## src/rtl/mmc1_pkg.sv

```systemverilog
// Shared types and constants for the MMC1 serial register writer.
// Holds the FSM state encoding, register selects and payload helpers.
package mmc1_pkg;

    typedef enum logic [2:0] {
        S_IDLE,
        S_ALIGN,
        S_RST_WR,
        S_BIT_WR,
        S_GAP
    } state_t;

    typedef logic [1:0] reg_sel_t;

    localparam reg_sel_t REG_CTRL = 2'd0;
    localparam reg_sel_t REG_CHR0 = 2'd1;
    localparam reg_sel_t REG_CHR1 = 2'd2;
    localparam reg_sel_t REG_PRG  = 2'd3;

    localparam int SHIFT_LEN = 5;
    localparam logic [7:0] RESET_DATA = 8'h80;

    function automatic logic [7:0] bit_payload(
        input logic [4:0] data,
        input logic [2:0] k
    );
        return {7'b0, data[k]};
    endfunction

endpackage

```

## src/rtl/mmc1_serial_writer_if.sv

```systemverilog
// Command handshake between a loader/test controller and the writer.
// master = controller side, slave = writer side.
interface mmc1_serial_writer_if;

    logic                cmd_valid;
    logic                cmd_ready;
    mmc1_pkg::reg_sel_t  cmd_reg;
    logic [4:0]          cmd_data;
    logic                cmd_reset;
    logic                done;

    modport master (
        output cmd_valid, cmd_reg, cmd_data, cmd_reset,
        input  cmd_ready, done
    );

    modport slave (
        input  cmd_valid, cmd_reg, cmd_data, cmd_reset,
        output cmd_ready, done
    );

endinterface

```

## src/rtl/mmc1_m2_gen.sv

```systemverilog
// Free-running M2 divider: HALF_PER clk low, HALF_PER clk high.
// Strobes mark the edge that opens the low (cyc_start) or high phase.
module mmc1_m2_gen #(
    parameter int HALF_PER = 2
) (
    input  logic clk,
    input  logic rst,
    output logic m2,
    output logic cyc_start,
    output logic hi_start
);

    localparam int PER = 2 * HALF_PER;
    localparam int CW  = (PER > 2) ? $clog2(PER) : 1;

    logic [CW-1:0] cnt;

    // Pre-decoded so registers loaded on this edge line up with m2.
    assign cyc_start = (cnt == CW'(PER - 1));
    assign hi_start  = (cnt == CW'(HALF_PER - 1));

    always_ff @(posedge clk or posedge rst) begin
        if (rst) begin
            cnt <= '0;
            m2  <= 1'b0;
        end else begin
            cnt <= cyc_start ? '0 : cnt + 1'b1;
            if (hi_start)
                m2 <= 1'b1;
            else if (cyc_start)
                m2 <= 1'b0;
        end
    end

endmodule

```

## src/rtl/mmc1_serial_writer.sv

```systemverilog
// Turns a parallel MMC1 register command into paced CPU write cycles:
// optional D7 reset write, then five LSB-first D0 writes, each followed by idle cycles.
module mmc1_serial_writer
    import mmc1_pkg::*;
#(
    parameter int HALF_PER = 2,
    parameter int GAP_CYC  = 1
) (
    input  logic                 clk,
    input  logic                 rst,
    mmc1_serial_writer_if.slave  cmd,
    output logic                 m2,
    output logic [14:0]          cpu_a,
    output logic [7:0]           cpu_d,
    output logic                 cpu_rw_n,
    output logic                 romsel_n
);

    localparam int GW = (GAP_CYC > 1) ? $clog2(GAP_CYC) : 1;

    logic          cyc_start;
    logic          hi_start;
    state_t        state;
    reg_sel_t      reg_q;
    logic [4:0]    data_q;
    logic          rst_q;
    logic [2:0]    k;
    logic [GW-1:0] gcnt;

    mmc1_m2_gen #(
        .HALF_PER (HALF_PER)
    ) u_m2 (
        .clk       (clk),
        .rst       (rst),
        .m2        (m2),
        .cyc_start (cyc_start),
        .hi_start  (hi_start)
    );

    always_ff @(posedge clk or posedge rst) begin
        if (rst) begin
            state         <= S_IDLE;
            reg_q         <= REG_CTRL;
            data_q        <= '0;
            rst_q         <= 1'b0;
            k             <= '0;
            gcnt          <= '0;
            cpu_a         <= '0;
            cpu_d         <= '0;
            cpu_rw_n      <= 1'b1;
            romsel_n      <= 1'b1;
            cmd.cmd_ready <= 1'b0;
            cmd.done      <= 1'b0;
        end else begin
            cmd.done <= 1'b0;

            // /ROMSEL follows M2 high, but only inside a write cycle.
            if (hi_start)
                romsel_n <= !(state == S_RST_WR || state == S_BIT_WR);
            else if (cyc_start)
                romsel_n <= 1'b1;

            unique case (state)
                S_IDLE: begin
                    if (cmd.cmd_valid && cmd.cmd_ready) begin
                        reg_q         <= cmd.cmd_reg;
                        data_q        <= cmd.cmd_data;
                        rst_q         <= cmd.cmd_reset;
                        cmd.cmd_ready <= 1'b0;
                        state         <= S_ALIGN;
                    end else begin
                        cmd.cmd_ready <= 1'b1;
                    end
                end
                S_ALIGN: begin
                    if (cyc_start) begin
                        k        <= '0;
                        cpu_a    <= {reg_q, 13'b0};
                        cpu_rw_n <= 1'b0;
                        if (rst_q) begin
                            cpu_d <= RESET_DATA;
                            state <= S_RST_WR;
                        end else begin
                            cpu_d <= bit_payload(data_q, 3'd0);
                            state <= S_BIT_WR;
                        end
                    end
                end
                S_RST_WR, S_BIT_WR: begin
                    if (cyc_start) begin
                        if (state == S_BIT_WR)
                            k <= k + 3'd1;
                        gcnt     <= '0;
                        cpu_a    <= '0;
                        cpu_d    <= '0;
                        cpu_rw_n <= 1'b1;
                        state    <= S_GAP;
                    end
                end
                S_GAP: begin
                    if (cyc_start) begin
                        if (gcnt != GW'(GAP_CYC - 1)) begin
                            gcnt <= gcnt + 1'b1;
                        end else if (k == 3'(SHIFT_LEN)) begin
                            cmd.done      <= 1'b1;
                            cmd.cmd_ready <= 1'b1;
                            state         <= S_IDLE;
                        end else begin
                            cpu_a    <= {reg_q, 13'b0};
                            cpu_d    <= bit_payload(data_q, k);
                            cpu_rw_n <= 1'b0;
                            state    <= S_BIT_WR;
                        end
                    end
                end
                default: state <= S_IDLE;
            endcase
        end
    end

endmodule

```

## src/flat_wrapper.sv

```systemverilog
// flat-port wrapper written by rule: the top's interface ports become plain ports
module mmc1_serial_writer_flat import mmc1_pkg::*;
#(
    parameter int HALF_PER = 2,
    parameter int GAP_CYC  = 1
)
  (clk, rst, m2, cpu_a, cpu_d, cpu_rw_n, romsel_n, cmd_cmd_valid, cmd_cmd_reg, cmd_cmd_data, cmd_cmd_reset, cmd_cmd_ready, cmd_done);
  mmc1_serial_writer_if cmd_i ();
  input  logic clk;
  input  logic rst;
  output logic m2;
  output logic [14:0] cpu_a;
  output logic [7:0] cpu_d;
  output logic cpu_rw_n;
  output logic romsel_n;
  input wire logic [$bits(cmd_i.cmd_valid)-1:0] cmd_cmd_valid;
  input wire logic [$bits(cmd_i.cmd_reg)-1:0] cmd_cmd_reg;
  input wire logic [$bits(cmd_i.cmd_data)-1:0] cmd_cmd_data;
  input wire logic [$bits(cmd_i.cmd_reset)-1:0] cmd_cmd_reset;
  output wire logic [$bits(cmd_i.cmd_ready)-1:0] cmd_cmd_ready;
  output wire logic [$bits(cmd_i.done)-1:0] cmd_done;
  assign cmd_i.cmd_valid = cmd_cmd_valid;
  assign cmd_i.cmd_reg = cmd_cmd_reg;
  assign cmd_i.cmd_data = cmd_cmd_data;
  assign cmd_i.cmd_reset = cmd_cmd_reset;
  assign cmd_cmd_ready = cmd_i.cmd_ready;
  assign cmd_done = cmd_i.done;
  mmc1_serial_writer #(.HALF_PER(HALF_PER), .GAP_CYC(GAP_CYC)) u_core (.clk(clk), .rst(rst), .cmd(cmd_i), .m2(m2), .cpu_a(cpu_a), .cpu_d(cpu_d), .cpu_rw_n(cpu_rw_n), .romsel_n(romsel_n));
endmodule
```

## config.mk

```make
export PLATFORM = ihp-sg13g2
export DESIGN_NAME = mmc1_serial_writer_flat
export DESIGN_NICKNAME = d
export VERILOG_FILES = /design/src/rtl/mmc1_pkg.sv /design/src/rtl/mmc1_serial_writer_if.sv /design/src/rtl/mmc1_m2_gen.sv /design/src/rtl/mmc1_serial_writer.sv /design/src/flat_wrapper.sv
export SDC_FILE = /design/constraint.sdc
export NUM_CORES = 1
export LEC_CHECK = 0
export ABC_AREA = 0
export CORE_MARGIN = 22
export CORE_UTILIZATION = 45
export DETAILED_ROUTE_END_ITERATION = 12
export DONT_BUFFER_PORTS = 1
export PLACE_DENSITY = 0.72
export RECOVER_POWER = 25
export SYNTH_ARGS = -nofsm -noshare
export SYNTH_HDL_FRONTEND = slang
export SYNTH_SLANG_ARGS = --single-unit
```

## constraint.sdc

```tcl
create_clock -name clk -period 1.2 [get_ports clk]
set_input_delay 0.18 -clock clk [delete_from_list [all_inputs] [get_ports clk]]
set_output_delay 0.18 -clock clk [all_outputs]
set_load 0.1 [all_outputs]
```

==> results of run 1 <==
-- kinds of logic after synthesis --
family,Yosys count,share of synthesized area
AND/OR/NAND/NOR,38,0.144
buffers and inverters,31,0.126
AO/OA/AOI/OAI,25,0.112
flip-flops,25,0.544
multiplexers,8,0.0645
XOR/XNOR,1,0.00645
other,1,0.00322
-- what timing repair did --
action / CTS / global route
setup endpoints to repair: 0 / 2
setup buffers: 0 / 2
hold endpoints to repair: 0 / 0
-- per-layer routing --
metal | global-route usage | routed length, um | up-vias
Metal5 | 0 | 0 | -
Metal4 | 0 | 51 | 0
Metal3 | 0.0693 | 1820 | 13
Metal2 | 0.101 | 1850 | 352
Metal1 | - | - | 451
-- sequential cells by signal, summed over array words and instances, names as in the netlist, 2 cells and up --
name / count
u_core.cpu_a: 2
u_core.cpu_d: 2
u_core.data_q: 5
u_core.k: 3
u_core.reg_q: 2
u_core.state: 3
u_core.u_m2.cnt: 2
-- power groups by stage --
stage	clock (W)	combinational, W	sequential [W]
2_1_floorplan	0	0.000674	0.00188
6_report	0.000339	0.000995	0.00164
3_5_place_dp	0	0.000993	0.00167
4_1_cts	0.000350	0.000997	0.00165
3_3_place_gp	0	0.000982	0.00165
5_1_grt	0.000381	0.00106	0.00167
-- path summary, 6_finish.rpt --
check                           startpoint                   end  slack [ns]  depth (start not counted)
min in group asynchronous              rst  u_core.cmd.cmd_ready        0.23                          1
hold reg to reg            u_core.cpu_d[7]       u_core.cpu_d[7]        0.28                          2
hold / removal               cmd_cmd_reset          u_core.rst_q        0.11                          1
setup reg to reg               u_core.k[1]      u_core.cpu_a[14]        0.11                          6
setup / recovery               u_core.k[1]      u_core.cpu_a[14]        0.11                          6
max in group asynchronous              rst      u_core.cpu_a[13]        0.69                          2
-- per-stage QoR --
stage	power, W	hold slack (ns)	setup slack, ns	util	cell area (sq um)
after floorplan	0.00255	0.265	0.0985	-	2380
after CTS	0.00299	0.104	0.0819	0.491	2360
final	0.00298	0.113	0.109	0.494	2370
after detailed placement	0.00266	0.276	0.101	0.473	2270
after global routing	0.00311	0.0953	0.0427	0.494	2370
after global placement	0.00263	0.270	0.150	0.473	2270
-- placed cells by master (no fill, tap or decap) --
cell type	n
nand3_1	4
buf_1	10
nand2_1	11
nor2_1	4
tielo	19
a22oi_1	1
nor2b_1	4
inv_1	11
buf_8	1
nor2_2	1
dfrbpq_1	25
a21o_1	2
nor3_1	2
a221oi_1	2
or2_1	2
and2_1	1
xor2_1	1
o21ai_1	14
buf_2	5
a21oi_1	5
nand2b_1	7
nand3b_1	1
or2_2	1
buf_4	5
a21o_2	1
mux2_1	8
-- area by class of cell --
type	count	area (sq um)
inverter	8	43.5
fill	273	2430
multi-input combinational	72	737
tie	19	138
sequential	25	1220
clock buffer	5	72.6
clock inverter	3	16.3
timing repair buffer	16	142
==> results.json, run 1 <==
{
  "vias_per_cell": 5.51,
  "die_h_um": 115,
  "maxSlewViolCount": 0,
  "tapCellCount": 0,
  "pin_count": 39,
  "via_count": 816,
  "wl_mm": 3.73,
  "grt_pass1_wl_mm": 5.48,
  "portBuffers": 0,
  "worstMarginPinSlew_ns": 0.431,
  "rows": 18,
  "power_frac_comb": 0.334,
  "cts_root_buf": "buf_4",
  "ys_warn_count": 1,
  "synth_seq_cells": 25,
  "dp_hpwl_mm": 3.06,
  "tns_ns": 0,
  "finalNetCount": 158,
  "min_period_over_period": 0.909,
  "coreArea_sq_um": 4800,
  "drt_pass1_iterations": 4,
  "setup_viol": 0,
  "crit_slowest_cell": "dfrbpq_1",
  "grt_overflow": 0,
  "critPathMaxFanout": 8,
  "maxSlewHeadroom": 0.828,
  "seq_area_frac_synth": 0.544,
  "start_util": 0.469,
  "n_antenna_cell": 0,
  "drv_fanout": 0,
  "routedWlPerCell_um": 25.2,
  "cts_buffer_depth": 2,
  "drt_iter0_markers": 35,
  "slowest_delay_ns": 0.24,
  "drive_gt1_frac": 0.0946,
  "htree_levels": 2,
  "syn-cell-area_sq_um": 2250,
  "crit_family": "simple AND/OR/NAND/NOR gates",
  "area_growth_pct": 5.40,
  "place.gp.congestion": 0.561,
  "maxCapViolCount": 0,
  "endpoint_kind": "register",
  "clock-sinks": 25,
  "hp-class": "in2reg",
  "stdcell_count": 148,
  "p_switching_w": 0.000973,
  "seqPwrFrac": 0.552,
  "die_w_um": 115,
  "avgSynthCellArea_sq_um": 17.5,
  "crit_path_start_kind": "register",
  "status": "finished, final reports clean",
  "clk_pin_slew_ns": 0.05,
  "pwr-share-clk": 0.114,
  "synthDominantCellAreaShare": 0.544,
  "drtAntennaViolNets": 0,
  "grt_max_degree": 9,
  "ir_drop_uv": 7690,
  "yosys-top-cells-count": "dfrbpq_1, buf_1, o21ai_1",
  "p_leak_nw": 164,
  "p_int_w": 0.00200,
  "grt_util_all_layers": 0.0416,
  "cp_num_buf_inv": 1,
  "fin_crit_ns": 1.09,
  "synthFlopType": "dfrbpq_1",
  "synth_top_area_cell": "dfrbpq_1",
  "grt_pass1_vias": 825,
  "antenna_found_initial": 0,
  "max_freq_mhz": 916,
  "synthTopCellsByArea": "dfrbpq_1, mux2_1, buf_1",
  "cp_cell_sequence": "nand3b_1 -> nand3_1 -> a21o_2 -> buf_1 -> nand2_1 -> o21ai_1",
  "rsz0062_at_grt": "no",
  "cts_hold_buf": 0,
  "synth_cell_types": 26,
  "skew_ns": 0.00318,
  "dp_cells": 138,
  "hold_violations": 0,
  "required_ns": 1.26,
  "drc_errors": 0,
  "swShare": 0.327,
  "cts_buffers": 5,
  "synthMostInstantiatedCell": "dfrbpq_1",
  "cts_tree": "built",
  "cts_resized": 0,
  "synthCells": 129,
  "power_density_nw_per_um2": 1250,
  "die-area_sq_um": 13200,
  "critPathKind": "reg2reg",
  "clk_latency_ns": 0.19,
  "worstPathArrival_ns": 1.15
}
Power figures use the tool's default switching activity.
==> run 2: changes to the inputs <==
--- a/config.mk
+++ b/config.mk
@@ -6,12 +6,15 @@
 export NUM_CORES = 1
 export LEC_CHECK = 0
 export ABC_AREA = 0
+export CELL_PAD_IN_SITES_DETAIL_PLACEMENT = 1
+export CELL_PAD_IN_SITES_GLOBAL_PLACEMENT = 1
 export CORE_MARGIN = 22
 export CORE_UTILIZATION = 45
 export DETAILED_ROUTE_END_ITERATION = 12
 export DONT_BUFFER_PORTS = 1
-export PLACE_DENSITY = 0.72
+export PLACE_DENSITY = 0.86
 export RECOVER_POWER = 25
+export SETUP_SLACK_MARGIN = 0.15
 export SYNTH_ARGS = -nofsm -noshare
 export SYNTH_HDL_FRONTEND = slang
 export SYNTH_SLANG_ARGS = --single-unit
==> run 2 against run 1 <==
Die area unchanged. Clock power about the same. Largest cell class unchanged. Sequential share of layout area is 0.083 points lower. Critical path depth is 1 lower. Cell area increased by 0.46%. Final cell count up 1.4%. Setup slack gained 0.050 ns. Clock skew barely moved. Maximum frequency grew 4.8%. Via count rose by 6.4%. Critical endpoint is now u_core.rst_q. Global-route usage rose by 0.49 points. Register-to-register slack improved by 0.05 ns.
==> results.json, run 2 (same netlist as run 1, synthesis figures left out) <==
{
  "vias_per_cell": 5.79,
  "hp-class": "in2reg",
  "drt_pass1_iterations": 4,
  "clock-sinks": 25,
  "portBuffers": 0,
  "htree_levels": 2,
  "multiInputGateArea_sq_um": 737,
  "power_density_nw_per_um2": 1270,
  "start_util": 0.469,
  "regArea_sq_um": 1230,
  "maxSlewViolCount": 0,
  "wl_metal2_mm": 2.31,
  "die_h_um": 115,
  "setup_viol": 0,
  "use_metal2": 0.115,
  "wl_metal4_um": 63,
  "cts_buffers": 5,
  "r2r_start": "u_core.state[1]",
  "max_freq_mhz": 960,
  "drv_fanout": 0,
  "worstMarginPinSlew_ns": 0.454,
  "cts_hold_buf": 0,
  "die-area_sq_um": 13200,
  "fin_crit_ns": 1.04,
  "maxCapViolCount": 0,
  "status": "finished, final reports clean",
  "critPathMaxFanout": 5,
  "finalNetCount": 160,
  "drive_gt1_frac": 0.113,
  "tns_ns": 0,
  "die_w_um": 115,
  "clk_latency_ns": 0.20,
  "endpoint_kind": "register",
  "use_metal3": 0.0761,
  "largestRegisters": "u_core.data_q: 5 flops, u_core.k: 3 flops, u_core.state: 3 flops",
  "cts_tree": "built",
  "largest_register": "u_core.data_q",
  "via_count": 868,
  "min_period_over_period": 0.868,
  "final_cell_area_sq_um": 2380,
  "n_antenna_cell": 0,
  "area_growth_pct": 5.88,
  "clk_pin_slew_ns": 0.05,
  "final_util": 0.497,
  "rows": 18,
  "post-place-ws_ns": 0.173,
  "maxSlewHeadroom": 0.819,
  "coreArea_sq_um": 4800,
  "drc_errors": 0,
  "antenna_found_initial": 0,
  "nFillCells": 333,
  "wl_mm": 4.25,
  "ir_drop_uv": 8450,
  "routedWlPerCell_um": 28.3,
  "grt_util_all_layers": 0.0465,
  "place.gp.congestion": 0.558,
  "hp-start": "cmd_cmd_data[1]",
  "placed_cell_area_sq_um": 2260,
  "drt_iter0_markers": 85,
  "drtAntennaViolNets": 0,
  "grt_pass1_wl_mm": 6.36,
  "critPathKind": "reg2reg",
  "setup_slack_ns": 0.159,
  "skew_ns": 0.00315,
  "layout_commonest_cell": "dfrbpq_1",
  "required_ns": 1.28,
  "tapCellCount": 0,
  "p_leak_nw": 147,
  "grt_max_degree": 9,
  "cts_root_buf": "buf_4",
  "hold_violations": 0,
  "use_metal4": 0,
  "busiest_layer": "Metal2",
  "largest_reg_flops": 5,
  "grt_overflow": 0,
  "worstSetupStartpoint": "u_core.state[1]",
  "final_cell_mix": "dfrbpq_1, tielo, o21ai_1",
  "wl_metal3_mm": 1.87,
  "dp_hpwl_mm": 3.30,
  "pin_count": 39,
  "cts_buffer_depth": 2,
  "rsz0062_at_grt": "no",
  "grt_pass1_vias": 945,
  "crit_path_start_kind": "register",
  "worstPathArrival_ns": 1.12
}
[run 2: cell count changes in the layout (fill, tap and decap cells not counted), sizes merged]
cell,previous run,this run
buf,21,23
[run 2: worst max-delay path, cell delays in order, from the launching register on]
cell      delay (ns)
dfrbpq_2        0.22
nor2_2          0.12
nand3_1         0.13
nor2_1          0.12
buf_1           0.15
mux2_1          0.18
[run 2: layer usage]
layer	share of wire	vias up
Metal1	-	450
Metal4	0.015	0
Metal2	0.54	401
Metal3	0.44	17
Metal5	0	-
[run 2: layout make-up]
class                      count  area share
clock buffer                   5      0.0304
multi-input combinational     72       0.309
tie                           19      0.0578
sequential                    25       0.515
clock inverter                 3     0.00685
timing repair buffer          18      0.0624
inverter                       8      0.0183
[run 2: through the flow]
stage / hold WS, ns / total power [W] / instances
after global routing: 0.0907 / 0.00317 / 150
after floorplan: 0.265 / 0.00255 / 147
final: 0.113 / 0.00302 / 150
after global placement: 0.276 / 0.00264 / 138
after CTS: 0.104 / 0.00303 / 146
after detailed placement: 0.281 / 0.00267 / 138
[run 2: what timing repair did]
item                                    4_1_cts  5_1_grt
cloned                                        0        0
setup buffers                                 0        4
gates resized for setup                       1        2
pin swaps                                     0        3
endpoints found under the setup margin        1        9
[run 2: power breakdown]
| group | total (W) | internal, W | switching, W |
|---|---|---|---|
| combinational | 0.00102 | 0.000320 | 0.000698 |
| clock | 0.000340 | 0.000161 | 0.000178 |
| sequential | 0.00167 | 0.00153 | 0.000138 |
[run 2: final timing paths]
check | end | slack [ns] | cells after the start
setup / recovery | u_core.rst_q | 0.16 | 5
hold / removal | u_core.data_q[1] | 0.11 | 1
min in group asynchronous | u_core.data_q[4] | 0.29 | 1
max in group asynchronous | u_core.u_m2.cnt[1] | 0.62 | 2
setup reg to reg | u_core.rst_q | 0.16 | 5
hold reg to reg | u_core.u_m2.m2 | 0.29 | 2
